<file path="src/rtl/uart_tx_arbiter.sv">
// Round-robin arbiter sharing one UART transmitter among N_REQ byte requesters.
// Latches the winning byte for the whole frame and runs the tick-sampled start handshake.
module uart_tx_arbiter #(
    parameter int          N_REQ         = 4,
    parameter logic [31:0] START_TIMEOUT = 32'd4096
) (
    input  logic               CLK_i,
    input  logic               Reset_ni,
    input  logic [N_REQ-1:0]   req_valid_i,
    input  logic [8*N_REQ-1:0] req_data_i,
    output logic [N_REQ-1:0]   req_ack_o,
    input  logic               tx_ready_i,
    output logic               tx_start_o,
    output logic [7:0]         tx_data_o,
    output logic [N_REQ-1:0]   grant_o,
    output logic               busy_o,
    output logic               err_o
);

    // state   | meaning
    // S_IDLE  | no owner; grant when a request is pending and the transmitter is ready
    // S_START | start request held high until the transmitter drops ready (or timeout)
    // S_DONE  | frame in flight; wait for ready to return at the stop bit
    typedef enum logic [1:0] {
        S_IDLE  = 2'd0,
        S_START = 2'd1,
        S_DONE  = 2'd2
    } state_t;

    localparam int IW = $clog2(N_REQ);

    state_t             r_state, w_state_nxt;
    logic [IW-1:0]      r_last, w_last_nxt;
    logic [IW-1:0]      r_gidx, w_gidx_nxt;
    logic [31:0]        r_cnt, w_cnt_nxt;
    logic               r_tx_start, w_tx_start_nxt;
    logic [7:0]         r_tx_data, w_tx_data_nxt;
    logic [N_REQ-1:0]   r_grant, w_grant_nxt;
    logic [N_REQ-1:0]   r_ack, w_ack_nxt;
    logic               r_busy, w_busy_nxt;
    logic               r_err, w_err_nxt;

    logic               w_any;
    logic               w_hi_found;
    logic [IW-1:0]      w_hi_idx, w_lo_idx, w_win_idx;
    logic [7:0]         w_hi_byte, w_lo_byte, w_win_byte;
    logic [N_REQ-1:0]   w_win_oh;

    assign w_any = |req_valid_i;

    // Lowest set index above r_last wins; otherwise wrap to the lowest set index overall.
    always_comb begin
        w_hi_found = 1'b0;
        w_hi_idx   = '0;
        w_lo_idx   = '0;
        w_hi_byte  = '0;
        w_lo_byte  = '0;
        for (int i = N_REQ - 1; i >= 0; i--) begin
            if (req_valid_i[i]) begin
                if (i > int'(r_last)) begin
                    w_hi_found = 1'b1;
                    w_hi_idx   = IW'(i);
                    w_hi_byte  = req_data_i[8*i +: 8];
                end else begin
                    w_lo_idx   = IW'(i);
                    w_lo_byte  = req_data_i[8*i +: 8];
                end
            end
        end
        w_win_idx  = w_hi_found ? w_hi_idx  : w_lo_idx;
        w_win_byte = w_hi_found ? w_hi_byte : w_lo_byte;
        w_win_oh   = {{(N_REQ-1){1'b0}}, 1'b1} << w_win_idx;
    end

    always_ff @(posedge CLK_i or negedge Reset_ni) begin
        if (!Reset_ni) begin
            r_state    <= S_IDLE;
            r_last     <= IW'(N_REQ - 1);
            r_gidx     <= '0;
            r_cnt      <= '0;
            r_tx_start <= 1'b0;
            r_tx_data  <= 8'h00;
            r_grant    <= '0;
            r_ack      <= '0;
            r_busy     <= 1'b0;
            r_err      <= 1'b0;
        end else begin
            r_state    <= w_state_nxt;
            r_last     <= w_last_nxt;
            r_gidx     <= w_gidx_nxt;
            r_cnt      <= w_cnt_nxt;
            r_tx_start <= w_tx_start_nxt;
            r_tx_data  <= w_tx_data_nxt;
            r_grant    <= w_grant_nxt;
            r_ack      <= w_ack_nxt;
            r_busy     <= w_busy_nxt;
            r_err      <= w_err_nxt;
        end
    end

    always_comb begin
        w_state_nxt    = r_state;
        w_last_nxt     = r_last;
        w_gidx_nxt     = r_gidx;
        w_cnt_nxt      = r_cnt;
        w_tx_start_nxt = r_tx_start;
        w_tx_data_nxt  = r_tx_data;
        w_grant_nxt    = r_grant;
        w_busy_nxt     = r_busy;
        w_ack_nxt      = '0;
        w_err_nxt      = 1'b0;
        case (r_state)
            S_IDLE: begin
                if (w_any && tx_ready_i) begin
                    w_gidx_nxt     = w_win_idx;
                    w_grant_nxt    = w_win_oh;
                    w_tx_data_nxt  = w_win_byte;
                    w_tx_start_nxt = 1'b1;
                    w_busy_nxt     = 1'b1;
                    w_cnt_nxt      = '0;
                    w_state_nxt    = S_START;
                end
            end
            S_START: begin
                if (!tx_ready_i) begin
                    w_tx_start_nxt = 1'b0;
                    w_ack_nxt      = r_grant;
                    w_last_nxt     = r_gidx;
                    w_state_nxt    = S_DONE;
                end else if (r_cnt == START_TIMEOUT - 32'd1) begin
                    // r_last untouched so the same requester is retried first
                    w_tx_start_nxt = 1'b0;
                    w_grant_nxt    = '0;
                    w_busy_nxt     = 1'b0;
                    w_err_nxt      = 1'b1;
                    w_state_nxt    = S_IDLE;
                end else begin
                    w_cnt_nxt      = r_cnt + 32'd1;
                end
            end
            S_DONE: begin
                if (tx_ready_i) begin
                    w_grant_nxt = '0;
                    w_busy_nxt  = 1'b0;
                    w_state_nxt = S_IDLE;
                end
            end
            default: begin
                w_state_nxt = S_IDLE;
            end
        endcase
    end

    assign tx_start_o = r_tx_start;
    assign tx_data_o  = r_tx_data;
    assign grant_o    = r_grant;
    assign req_ack_o  = r_ack;
    assign busy_o     = r_busy;
    assign err_o      = r_err;

endmodule

</file>
<file path="config.mk">
export PLATFORM = asap7
export DESIGN_NAME = uart_tx_arbiter
export DESIGN_NICKNAME = d
export VERILOG_FILES = /design/src/rtl/uart_tx_arbiter.sv
export SDC_FILE = /design/constraint.sdc
export NUM_CORES = 1
export LEC_CHECK = 0
export BUFFER_PORTS_ARGS = -buffer_cell BUFx2_ASAP7_75t_R
export CORE_UTILIZATION = 53
export CORNER = TC
export DETAILED_ROUTE_END_ITERATION = 8
export PLACE_DENSITY = 0.79
export SYNTH_ARGS = -nofsm -noshare
export SYNTH_HDL_FRONTEND = slang
export SYNTH_SLANG_ARGS = --single-unit
</file>
<file path="constraint.sdc">
# times in ps, capacitances in fF
create_clock -name CLK_i -period 350 [get_ports CLK_i]
set_input_delay 52.5 -clock CLK_i [delete_from_list [all_inputs] [get_ports CLK_i]]
set_output_delay 52.5 -clock CLK_i [all_outputs]
set_load 5 [all_outputs]
</file>
# Yosys cells after proc, flatten, opt, wreduce, memory -nomap -nowiden
# Index checks and enable logic that the tools add are counted.
dict set report classes {
  n_addsub 1
  n_lt_le_gt_ge 3
  n_eq_ne 9
  n_shift 1
  muxes 59
  bitwise 1
  reduce_logical 12
}
# cell count
set op_table {}
lappend op_table {{8-bit two-way mux} 14}
lappend op_table {{32-bit two-way mux} 3}
lappend op_table {{32-bit case mux with 2 select lines} 1}
lappend op_table {{2-bit two-way mux} 18}
lappend op_table {{32-bit by 1-bit adder with 32-bit output, second input constant} 1}
lappend op_table {{32-bit by 12-bit == test with 1-bit output, second input constant} 1}
lappend op_table {{4-bit two-way mux} 5}
lappend op_table {{1-bit two-way mux} 14}
lappend op_table {{4-bit case mux with 3 select lines} 1}
lappend op_table {{2-bit != test, second input constant} 5}
lappend op_table {{4-bit AND reduction} 2}
lappend op_table {{2-bit case mux with 3 select lines} 1}
lappend op_table {{3-bit AND reduction} 2}
lappend op_table {{5-bit AND reduction} 1}
lappend op_table {{2-bit greater-than comparator, first input constant} 2}
lappend op_table {{2-bit AND reduction} 2}
lappend op_table {{4-bit OR reduction} 1}
lappend op_table {{1-bit by 2-bit left shift with 4-bit output, first input constant} 1}
lappend op_table {{3-bit != test, second input constant} 1}
lappend op_table {{1-bit case mux with 3 select lines} 1}
lappend op_table {{3-bit nonzero test} 1}
lappend op_table {{2-bit by 1-bit == test with 1-bit output, second input constant} 1}
lappend op_table {{2-bit == test, second input constant} 1}
lappend op_table {{1-bit by 2-bit greater-than comparator with 1-bit output, first input constant} 1}
lappend op_table {{other kinds (5)} 5}
dict set report word_totals {
  regBits 57
  output_inout_bits 19
  word_cells 96
}

# Depth between registers and ports, before layout
# Gate-level depths: netlist of the first run.
dict set report logic_depth {
  depth_word 12
  mapped_depth 8
}

# Least setup slack after synthesis of the first run
# No wires, ideal clock.
dict set report synth_path {
  kind {reg-to-reg}
  from {reg r_cnt[0]}
  to {reg r_cnt[25]}
  setup_ps 26.9
  t_arrival_ps 310.1
  required_ps 323.1
  setup_slack_ps 13.0
  stages_incl_launch_ff 9
  path_buffers 3
  period_less_slack_ps 337.0
  cell_sequence {DFFASRHQNx1 OR5x1 BUFx6f OR3x1 BUFx6f OR5x1 BUFx3 OR3x1 AOI21x1}
}
dict set report synth_via {
  elab_chain_len 4
}
# item line_no
set synth_lines {}
lappend synth_lines {{start: declaration} 35} ;# logic [31:0] r_cnt, w_cnt_nxt;
lappend synth_lines {{start signal: assignment} 91} ;# r_cnt <= w_cnt_nxt;
lappend synth_lines {{32-bit by 1-bit adder with 32-bit output} 138} ;# w_cnt_nxt = r_cnt + 32'd1;
lappend synth_lines {{32-bit two-way mux} 130} ;# end else if (r_cnt == START_TIMEOUT - 32'd1) begin
lappend synth_lines {{32-bit two-way mux} 125} ;# if (!tx_ready_i) begin
lappend synth_lines {{32-bit case mux with 2 select lines} 112} ;# case (r_state)
# Several ways; a longest one is shown, not always the timed one. The select of a mux whose other input is x is not followed.
# A chain may end at the register's enable or synchronous reset.

# Worst setup path in the final report of the first run
dict set report layout_path {
  from {reg r_cnt[4]}
  to {reg r_cnt[17]}
}
# Same word-level chain as after synthesis.

==> key figures, run 1 <==
Final layout
  • Layout cell share with drive strength beyond 1: 0.3659
  • Area added between synthesis and finish: 19.04%
  • Final-stage net count: approximately 560
  • Filler cells: 561
  • Final Cell Area: between 60 and 70 um^2
  • Number of inserted diodes: 0
  • Final cell count without fillers: between 500 and 600

Worst setup path
  • Critical Path RT: 396 ps
  • Crit-path cells: OR5x1 -> BUFx3 -> NOR3x1 -> AND5x1 -> BUFx6f -> OR4x1 -> AND3x1
  • Startpoint types: flip-flop
  • CP arrival: 381 ps
  • Crit end category: flip-flop
  • CP Max Fanout: 26
  • Highest-delay cell along the critical path: DFFASRHQNx1
  • Critical Setup Path Class: flip-flop to flip-flop
  • Worst path bufs/invs: 2
  • Top Family by Delay on Critical Path: simple AND/OR/NAND/NOR gates
  • Critical Path Max Stage Delay: 70 ps

Global route
  • Vias in the first global route: 4055
  • Largest net degree at the start of global routing: 35
  • GRT Overall Usage: 0.09954
  • GRT overflow: 0
  • M3 global-route usage: 0.1892
  • Grt M4 use: 0.03171
  • M2 Usage GRT: 0.2397
  • First-pass GRT wire length: 1946 um
  • GR peak layer: M2

Power
  • Cell Int Power: 314.4 uW
  • Net Switching: 219.6 uW
  • Gate power share: 0.418
  • Clock share of power: 0.240
  • Part of the power in registers: 0.342
  • PwrDens: 8230 nW/um^2
  • VDD IR-drop max: 3971 uV
  • Pleak: 49.56 nW
  • Sw Ratio: 0.4112

Logic synthesis
  • Cells after Synth: about 390
  • Synth Register Bits: 57
  • Synth cell types: 37
  • Post-Syn Area: 54.52 um^2
  • Syn_area_per_cell: roughly 0.14 um^2
  • Seq/Total Area, Yosys: 0.3964
  • Synth warnings: 1

Detailed routing
  • WL per Instance: roughly 2.0 um
  • 1st-iter DRT viols: approximately 150
  • Total number of vias: between 4000 and 5000
  • Post-route DRC: 0
  • Antenna Nets Post-Route: 0
  • Drt first pass iters: 4
  • Avg Vias per Cell: 7.364
  • WL final: 1170 um

Floorplan
  • CORE AREA: roughly 100 um^2
  • Row cnt: 37
  • I/O pin cnt: between 50 and 60
  • Initial core utilization: 0.5404
  • Die Area: 147.4 um^2
  • Die X-Extent: about 12 um
  • Die height: 12.14 um

STA
  • Post-Route Setup TNS: 0 ps
  • Final hold vios: 0
  • RSZ-0062 raised after global routing: no
  • Hold Slack: 10.95 ps
  • Fin Clk Skew: around 6.5 ps
  • Final Max Slew Viols: 0
  • Period utilization: 0.9573
  • Worst-Margin Slew: 157.8 ps
  • Final setup viols: 0
  • Fmax: approximately 3.0 GHz
  • Slew margin rel.: 0.5070
  • Fin worst setup slack: 14.96 ps
  • Tmin final: 335.0 ps

Clocking
  • CTS HTree Levels: 3
  • Clk buf depth: 2
  • TritonCTS Buffers: 9
  • Worst skew pair latency: ~63 ps
  • Postcts setup bufs: 0
  • Clk slew on worst S/H paths: 30 ps
  • Clock root buffer master: BUFx2
  • Hold_buf cts: 0
  • PostCTS Resize Cnt: 0
  • Clock sink count: 57
  • CTS tree: done

Place
  • PortBufs: 57
  • Placed Area: 63.48 um^2
  • Placed cell count: 580
  • Post-DP HPWL: just under 900 um
  • Worst slack, placed: between 20 and 25 ps
  • GPL Wtd Cong: between 0.6 and 0.7

Status
  • Outcome: finished, final reports clean

Job
  • Max-Cap Viols: 0

Hold path
  • Hold Crit Class: input pin to async pin
-- final cells by class --
cell class | count | area (um^2) | area share
multi-input cells | 272 | 29.12 | 0.4487
flip-flops and latches | 57 | 21.61 | 0.3330
repair buffers | 80 | 6.284 | 0.09683
tie cells | 57 | 2.493 | 0.03842
well taps | 74 | 2.158 | 0.03325
inverters | 40 | 1.823 | 0.02808
clock buffers | 12 | 1.108 | 0.01707
clock inverters | 4 | 0.3062 | 0.004718
-- kinds of logic after synthesis --
group,after synthesis,share of synthesized area
simple gates,146,0.2632
compound gates,122,0.2592
other cells,1,0.0008024
xor+xnor,4,0.01177
flops,57,0.3964
buf+inv,63,0.06873
-- power by group through the flow --
stage	registers, mW	logic (mW)	clock network, mW
4_1_cts	0.183	0.223	0.129
2_1_floorplan	0.185	0.173	0
3_3_place_gp	0.187	0.221	0
6_report	0.183	0.223	0.128
5_1_grt	0.184	0.232	0.136
3_5_place_dp	0.187	0.223	0
-- metrics by stage --
step                  util  total power, mW
finish              0.6433           0.5341
global route        0.6433           0.5522
CTS                 0.6433           0.5353
detailed placement  0.6293           0.4100
global placement    0.6293           0.4080
floorplan                -           0.3587
-- state kept, by name, summed over array words and instances, names as in the netlist --
name	count
busy_o	1
err_o	1
grant_o	4
r_cnt	32
r_gidx	2
r_last	2
r_state	2
req_ack_o	4
tx_data_o	8
tx_start_o	1
-- cell usage after synthesis (all sizes together) --
library cell  number  share of area
NOR3               7          0.021
BUF               23          0.035
OA22               3         0.0080
AND4              18          0.034
OAI22              4          0.011
OR2               17          0.027
NAND2             10          0.017
OA211             12          0.026
AO221             10          0.027
OR4               13          0.025
OAI21             18          0.039
OR3               24          0.039
NOR2               6         0.0096
DFFASRHQN         57           0.40
AND3              23          0.037
AOI21              6          0.013
AOI211             3         0.0096
XNOR2              3         0.0088
AOI22              4          0.011
AND5               6          0.013
INV               40          0.033
NAND3              1         0.0029
OR5                8          0.018
AO22               8          0.019
TIEHI              1        0.00080
AO21              16          0.026
OA21              38          0.071
AND2              13          0.021
XOR2               1         0.0029
-- placed cells by master, fill, tap and decap left out, types with 4 or more instances in the layout --
cell / instances
BUFx2: 67
DFFASRHQNx1: 57
TIEHIx1: 57
INVx1: 39
OA21x2: 38
OR3x1: 24
AND3x1: 23
BUFx3: 21
OAI21x1: 18
AND4x1: 17
OR2x2: 17
AO21x1: 15
AND2x2: 13
OA211x2: 12
OR4x1: 11
AO221x1: 10
NAND2x1: 9
AO22x1: 8
NOR3x1: 7
NOR2x1: 6
AND5x1: 6
OR5x1: 6
AOI21x1: 6
AOI22x1: 4
OAI22x1: 4
-- routing by layer --
metal	vias to the layer above	routed length, um
M1	1644	-
M2	2398	425
M3	302	565
M4	45	138
M5	0	40
M6	0	0
M7	-	0
-- final timing paths --
path / from / slack [ps] / to / depth (start not counted)
setup / recovery: r_cnt[4] / 15 / r_cnt[17] / 7
max in group asynchronous: Reset_ni / 234 / r_cnt[4] / 2
setup reg to reg: r_cnt[4] / 15 / r_cnt[17] / 7
hold / removal: Reset_ni / 11 / r_cnt[12] / 1
hold reg to reg: busy_o / 56 / busy_o / 1
min in group CLK_i: tx_ready_i / 16 / err_o / 2
(Power assumes the default switching activity.)
==> run 2, diff against run 1 <==
--- a/config.mk
+++ b/config.mk
@@ -6,10 +6,11 @@
 export NUM_CORES = 1
 export LEC_CHECK = 0
 export BUFFER_PORTS_ARGS = -buffer_cell BUFx2_ASAP7_75t_R
-export CORE_UTILIZATION = 53
+export CAP_MARGIN = 20
+export CORE_UTILIZATION = 55
 export CORNER = TC
 export DETAILED_ROUTE_END_ITERATION = 8
-export PLACE_DENSITY = 0.79
+export PLACE_DENSITY = 0.78
 export SYNTH_ARGS = -nofsm -noshare
 export SYNTH_HDL_FRONTEND = slang
 export SYNTH_SLANG_ARGS = --single-unit
==> constraint.sdc (replaced) <==
# times in ps, capacitances in fF
create_clock -name CLK_i -period 345 [get_ports CLK_i]
set_input_delay 51.75 -clock CLK_i [delete_from_list [all_inputs] [get_ports CLK_i]]
set_output_delay 51.75 -clock CLK_i [all_outputs]
set_load 5 [all_outputs]
==> key figures, run 2 (same netlist as run 1, synthesis figures left out) <==
Job
  • Max-Cap Viols: 0 (unchanged)

Final layout
  • Area of the multi-input gates: 29.12 um^2 (unchanged)
  • Area added between synthesis and finish: 19.68% (was 19.04%)
  • Layout cell share with drive strength beyond 1: 0.3683 (was 0.3659)
  • Biggest register: r_cnt (unchanged)
  • Filler cells: 533 (was 561)
  • Reg area: 21.61 um^2 (unchanged)
  • Number of inserted diodes: 0 (unchanged)
  • Commonest non-fill, non-tap cells in the layout: BUFx2, DFFASRHQNx1, TIEHIx1, INVx1, OA21x2 (unchanged)
  • Commonest non-fill, non-tap cell in the layout: BUFx2 (unchanged)
  • Final-stage net count: 558 (was 556)
  • Max reg flops: 32 (unchanged)

Power
  • Cell Int Power: 338.0 uW (was 314.4 uW)
  • Gate power share: 0.398 (was 0.418)
  • Sw Ratio: 0.4002 (was 0.4112)
  • Clock share of power: 0.270 (was 0.240)
  • Net Switching: 225.6 uW (was 219.6 uW)
  • Pleak: 50.36 nW (was 49.56 nW)
  • PwrDens: 8640 nW/um^2 (was 8230 nW/um^2)
  • Part of the power in registers: 0.333 (was 0.342)
  • VDD IR-drop max: 4309 uV (was 3971 uV)

Global route
  • Vias in the first global route: 4113 (was 4055)
  • Largest net degree at the start of global routing: 42 (was 35)
  • First-pass GRT wire length: 1959 um (was 1946 um)
  • GRT overflow: 0 (unchanged)
  • GRT Overall Usage: 0.1078 (was 0.09954)

STA
  • Worst-Margin Slew: 135.3 ps (was 157.8 ps)
  • Fin Clk Skew: 5.901 ps (was 6.525 ps)
  • Final hold vios: 0 (unchanged)
  • Tmin final: 334.0 ps (was 335.0 ps)
  • Post-Route Setup TNS: 0 ps (unchanged)
  • RSZ-0062 raised after global routing: no (unchanged)
  • Final setup viols: 0 (unchanged)
  • Fmax: 2.994 GHz (was 2.985 GHz)
  • Slew margin rel.: 0.5771 (was 0.5070)
  • Period utilization: 0.9682 (was 0.9573)
  • Final Max Slew Viols: 0 (unchanged)
  • Fin worst setup slack: 10.96 ps (was 14.96 ps)

Detailed routing
  • Avg Vias per Cell: 7.500 (was 7.364)
  • WL final: 1206 um (was 1170 um)
  • Total number of vias: 4470 (was 4389)
  • WL per Instance: 2.023 um (was 1.963 um)
  • Antenna Nets Post-Route: 0 (unchanged)
  • M2 Routed Length: 423 um (was 425 um)
  • 1st-iter DRT viols: 174 (was 147)
  • Post-route DRC: 0 (unchanged)
  • Drt first pass iters: 4 (unchanged)
  • DR WL M4: 123 um (was 138 um)
  • DR WL M3: 609 um (was 565 um)

Clocking
  • Hold_buf cts: 1 (was 0)
  • PostCTS Resize Cnt: 0 (unchanged)
  • TritonCTS Buffers: 9 (unchanged)
  • Clk buf depth: 2 (unchanged)
  • CTS tree: done (unchanged)
  • Clock root buffer master: BUFx2 (unchanged)
  • Postcts setup bufs: 0 (unchanged)
  • Clock sink count: 57 (unchanged)
  • CTS HTree Levels: 3 (unchanged)
  • Clk slew on worst S/H paths: 33 ps (was 30 ps)
  • Worst skew pair latency: 63 ps (about the same)

Floorplan
  • Die height: 11.96 um (was 12.14 um)
  • CORE AREA: 96.05 um^2 (was 100.9 um^2)
  • Row cnt: 36 (was 37)
  • Die Area: 142.9 um^2 (was 147.4 um^2)
  • I/O pin cnt: 58 (unchanged)
  • Initial core utilization: 0.5676 (was 0.5404)
  • Die X-Extent: 11.96 um (was 12.14 um)

Worst setup path
  • R2R Path End: r_cnt[25] (was r_cnt[17])
  • Crit end category: flip-flop (unchanged)
  • Flop2flop setup slack: 11 ps (was 15 ps)
  • Critical Setup Path Class: flip-flop to flip-flop (unchanged)
  • Crit Reg-Reg Startpoint: r_cnt[11] (was r_cnt[4])
  • Startpoint types: flip-flop (unchanged)
  • Critical Path RT: 388 ps (was 396 ps)
  • CP arrival: 377 ps (was 381 ps)
  • R2R depth: 5 (was 7)
  • CP Max Fanout: 9 (was 26)

Place
  • PortBufs: 57 (unchanged)
  • Post-DP HPWL: 885.9 um (was 872.4 um)
  • GPL Wtd Cong: 0.6085 (was 0.6094)
  • Worst slack, placed: 18.53 ps (was 20.35 ps)

Hold path
  • Hold Crit Class: input pin to async pin (unchanged)

Status
  • Outcome: finished, final reports clean (unchanged)
-- run 2: changes by cell type in the layout (fill, tap and decap cells not counted), sizes merged --
cell,previous run,this run
INV,44,43
BUF,92,95
-- run 2: worst max path at each step --
stage | endpoint | startpoint | depth (start not counted) | slack (ps)
final | r_cnt[25] | r_cnt[11] | 5 | 11
after global routing | r_cnt[25] | r_cnt[11] | 5 | 7
after CTS | r_cnt[25] | r_cnt[11] | 5 | 16
after detailed placement | r_cnt[25] | r_cnt[11] | 5 | 19
after global placement | r_cnt[25] | r_cnt[11] | 5 | 22
after floorplan | r_cnt[25] | r_cnt[0] | 8 | 8
-- run 2: final cells by class --
cell class,instances,area share
clock buffers,13,0.02212
clock inverters,3,0.003352
inverters,40,0.02793
multi-input cells,272,0.4463
flip-flops and latches,57,0.3312
well taps,72,0.03218
tie cells,57,0.03821
repair buffers,82,0.09877
-- run 2: through the flow --
| stage | util | power (mW) | instances | hold WS, ps | instance area (um^2) |
|---|---|---|---|---|---|
| after floorplan | - | 0.3639 | 449 | 25.08 | 56.96 |
| after global placement | 0.6612 | 0.4123 | 579 | 57.17 | 63.51 |
| after detailed placement | 0.6612 | 0.4151 | 579 | 57.99 | 63.51 |
| after CTS | 0.6793 | 0.5641 | 596 | 7.258 | 65.25 |
| after global routing | 0.6793 | 0.5811 | 596 | 4.342 | 65.25 |
| final | 0.6793 | 0.5637 | 596 | 6.931 | 65.25 |
-- run 2: routing by layer --
layer  part of all wire  vias up  GRT usage
M1                    -     1648          -
M2                 0.35     2451     0.2533
M3                 0.50      321     0.2145
M4                 0.10       50    0.02703
M5                0.041        0    0.03454
M6                    0        0          0
M7                    0        -          0
-- run 2: power groups by stage --
stage          clock [mW]  sequential (mW)  combinational (mW)
2_1_floorplan           0            0.188               0.176
6_report            0.152            0.187               0.224
3_3_place_gp            0            0.191               0.221
3_5_place_dp            0            0.192               0.223
4_1_cts             0.153            0.187               0.224
5_1_grt             0.159            0.189               0.233
-- run 2: critical path, stage by stage (launching register included) --
cell and delay (ps):
DFFASRHQNx1 76, OR5x2 64, OR3x1 40, OR5x1 79, OR3x1 41, AOI21x1 13
==> run 3, diff against run 2 <==
--- a/config.mk
+++ b/config.mk
@@ -5,12 +5,13 @@
 export SDC_FILE = /design/constraint.sdc
 export NUM_CORES = 1
 export LEC_CHECK = 0
+export ABC_AREA = 1
 export BUFFER_PORTS_ARGS = -buffer_cell BUFx2_ASAP7_75t_R
 export CAP_MARGIN = 20
 export CORE_UTILIZATION = 55
 export CORNER = TC
 export DETAILED_ROUTE_END_ITERATION = 8
-export PLACE_DENSITY = 0.78
+export PLACE_DENSITY = 0.77
 export SYNTH_ARGS = -nofsm -noshare
 export SYNTH_HDL_FRONTEND = slang
 export SYNTH_SLANG_ARGS = --single-unit
==> key figures, run 3 <==
Status
  • Outcome: finished, final reports clean (unchanged)

Place
  • Placed cell count: 738 (was 579)
  • Post-DP HPWL: 1042 um (was 885.9 um)
  • PortBufs: 57 (unchanged)
  • GPL Wtd Cong: 0.5679 (was 0.6085)

STA
  • Slew margin rel.: 0.4962 (was 0.5771)
  • RSZ-0062 raised after global routing: no (unchanged)
  • Worst-Margin Slew: 161.2 ps (was 135.3 ps)
  • Final Max Slew Viols: 0 (unchanged)
  • Period utilization: 0.9493 (was 0.9682)
  • Fmax: 3.053 GHz (was 2.994 GHz)
  • Final setup viols: 0 (unchanged)
  • Post-Route Setup TNS: 0 ps (unchanged)
  • Fin Clk Skew: 5.344 ps (was 5.901 ps)
  • Final hold vios: 0 (unchanged)
  • Tmin final: 327.5 ps (was 334.0 ps)

Floorplan
  • CORE AREA: 117.8 um^2 (was 96.05 um^2)
  • I/O pin cnt: 58 (unchanged)
  • Initial core utilization: 0.5635 (was 0.5676)
  • Die X-Extent: 12.99 um (was 11.96 um)
  • Die Area: 168.6 um^2 (was 142.9 um^2)
  • Die height: 12.99 um (was 11.96 um)
  • Row cnt: 40 (was 36)

Worst setup path
  • Startpoint types: flip-flop (unchanged)
  • R2R Path End: r_cnt[17] (was r_cnt[25])
  • Critical Setup Path Class: flip-flop to flip-flop (unchanged)
  • Critical Path Start: r_cnt[0] (was r_cnt[11])
  • Crit end category: flip-flop (unchanged)
  • R2R depth: 9 (was 5)
  • Crit Reg-Reg Startpoint: r_cnt[0] (was r_cnt[11])
  • CP arrival: 370 ps (was 377 ps)
  • Critical Path RT: 387 ps (was 388 ps)
  • CP Max Fanout: 16 (was 9)
  • Flop2flop setup slack: 17 ps (was 11 ps)

Power
  • PwrDens: 10820 nW/um^2 (was 8640 nW/um^2)
  • VDD IR-drop max: 5691 uV (was 4309 uV)
  • Pleak: 57.13 nW (was 50.36 nW)

Global route
  • Largest net degree at the start of global routing: 37 (was 42)
  • Vias in the first global route: 4732 (was 4113)
  • GRT Overall Usage: 0.1005 (was 0.1078)
  • First-pass GRT wire length: 2188 um (was 1959 um)
  • GRT overflow: 0 (unchanged)

Final layout
  • Area added between synthesis and finish: 16.38% (was 19.68%)
  • Commonest non-fill, non-tap cells in the layout: NOR2x1, INVx1, NAND2x1, OAI21x1, BUFx2 (was BUFx2, DFFASRHQNx1, TIEHIx1, INVx1, OA21x2)
  • Number of inserted diodes: 0 (unchanged)
  • Biggest register: r_cnt (unchanged)
  • Commonest non-fill, non-tap cell in the layout: NOR2x1 (was BUFx2)
  • Final-stage net count: 709 (was 558)
  • Max reg flops: 32 (unchanged)
  • Filler cells: 644 (was 533)
  • Layout cell share with drive strength beyond 1: 0.2237 (was 0.3683)
  • Final cell count without fillers: 755 (was 596)

Clocking
  • CTS tree: done (unchanged)
  • Clk buf depth: 2 (unchanged)
  • Clock root buffer master: BUFx4 (was BUFx2)
  • TritonCTS Buffers: 9 (unchanged)
  • Worst skew pair latency: 63 ps (about the same)
  • Clock sink count: 57 (unchanged)
  • CTS HTree Levels: 3 (unchanged)
  • Clk slew on worst S/H paths: 22 ps (was 33 ps)

Logic synthesis
  • Async set-reset flop share out of synthesis: 1.000 (unchanged)
  • Synth area leaders: DFFASRHQNx1, OAI21x1, NOR2x1 (was DFFASRHQNx1, OA21x2, OAI21x1)
  • Seq/Total Area, Yosys: 0.3255 (was 0.3964)
  • Post-Syn Area: 66.38 um^2 (was 54.52 um^2)
  • Adder-Cell Fraction of Synth Area: 0 (unchanged)
  • Largest area contributor in the netlist: DFFASRHQNx1 (unchanged)
  • Syn_area_per_cell: 0.1225 um^2 (was 0.1387 um^2)
  • Synth warnings: 1 (unchanged)
  • Post-synth top area share: 0.3255 (was 0.3964)
  • Cells after Synth: 542 (was 393)
  • Combinational family with the most area after synthesis: simple AND/OR/NAND/NOR gates (unchanged)
  • Xor and xnor area share after synthesis: 0.02416 (was 0.01177)
  • Compound-Gate Fraction of Synth Area: 0.2361 (was 0.2592)
  • Commonest cells post-synth: NOR2x1, INVx1, NAND2x1, OAI21x1, DFFASRHQNx1 (was DFFASRHQNx1, INVx1, OA21x2, OR3x1, AND3x1)
  • Main flop type after synthesis: DFFASRHQNx1 (unchanged)
  • Simple-Gate Fraction of Synth Area: 0.3248 (was 0.2632)
  • Synth Register Bits: 57 (unchanged)
  • Top-count cell post-synth: NOR2x1 (was DFFASRHQNx1)
  • Synth cell types: 29 (was 37)

Detailed routing
  • Total number of vias: 4873 (was 4470)
  • Drt first pass iters: 3 (was 4)
  • DR WL M4: 118 um (was 123 um)
  • 1st-iter DRT viols: 95 (was 174)
  • Antenna Nets Post-Route: 0 (unchanged)
  • Post-route DRC: 0 (unchanged)
  • DR WL M3: 710 um (was 609 um)
  • WL final: 1308 um (was 1206 um)
  • WL per Instance: 1.732 um (was 2.023 um)
  • Avg Vias per Cell: 6.454 (was 7.500)
  • M2 Routed Length: 445 um (was 423 um)

Hold path
  • Hold Crit Class: input pin to async pin (unchanged)

Job
  • Max-Cap Viols: 0 (unchanged)
## run 3: cell types whose count changed after synthesis, sizes merged, moves of 14 or more
cell	before	now
NAND2	10	78
OA21	38	5
OR2	17	1
INV	40	81
AND2	13	27
OAI21	18	65
AND4	18	0
AOI21	6	29
NOR2	6	83
## run 3: worst max path at each step
stage	slack [ps]	to	cells after the start
2_1_floorplan	27	r_cnt[6]	9
3_3_place_gp	23	r_cnt[3]	9
3_5_place_dp	12	r_cnt[1]	9
4_1_cts	15	r_cnt[7]	9
5_1_grt	4	r_cnt[17]	9
6_report	17	r_cnt[17]	9
## run 3: routing by layer
layer	share of wire	global-route usage	vias to the layer above
M7	0	0	-
M2	0.34	0.2064	2652
M5	0.024	0.02966	2
M3	0.54	0.2232	255
M6	0.0015	0	0
M4	0.090	0.02848	32
M1	-	-	1932
## run 3: what timing repair did
item,CTS,global route
setup buffers,0,1
resized for setup,0,1
setup endpoints to repair,0,1
hold buffers,0,0
## run 3: where the power goes
group,total (mW),internal (mW),switching [mW]
registers,0.231,0.199,0.0322
clock network,0.152,0.0759,0.0765
logic,0.452,0.152,0.300
total,0.836,0.427,0.408
## run 3: layout make-up
type,instances,area (um^2),share of cell area
timing repair buffer,84,6.721,0.08700
multi-input combinational,380,38.84,0.5027
tap,80,2.333,0.03019
clock inverter,4,0.3062,0.003963
clock buffer,12,1.371,0.01774
tie,57,2.493,0.03227
sequential,57,21.61,0.2797
inverter,81,3.587,0.04642
## run 3: worst max-delay path, cell delays in order, from the launching register on
cell	delay (ps)
DFFASRHQNx1	67
NOR2x1	34
NAND3x1	40
NOR2x2	27
NAND2x1	21
NOR2x1	26
AOI21x1	23
BUFx4f	39
NAND2x1	17
OAI21x1	10
## run 3: cells by family after synthesis
kind of cell / Yosys count
simple gates: 231
compound gates: 139
buf+inv: 104
flops: 57
xor+xnor: 10
other cells: 1
## run 3: stage by stage
step                worst slack [ps]  utilization  instance area, um^2  total power, mW  hold WS [ps]
global route                   3.782       0.6558                77.26           0.8679         13.57
finish                         17.49       0.6558                77.26           0.8357         12.98
CTS                            15.45       0.6548                77.14           0.8390         15.02
detailed placement             11.66       0.6406                75.47           0.6879         60.30
global placement               23.19       0.6406                75.47           0.6814         57.26
floorplan                      26.53            -                68.83           0.6167         25.08
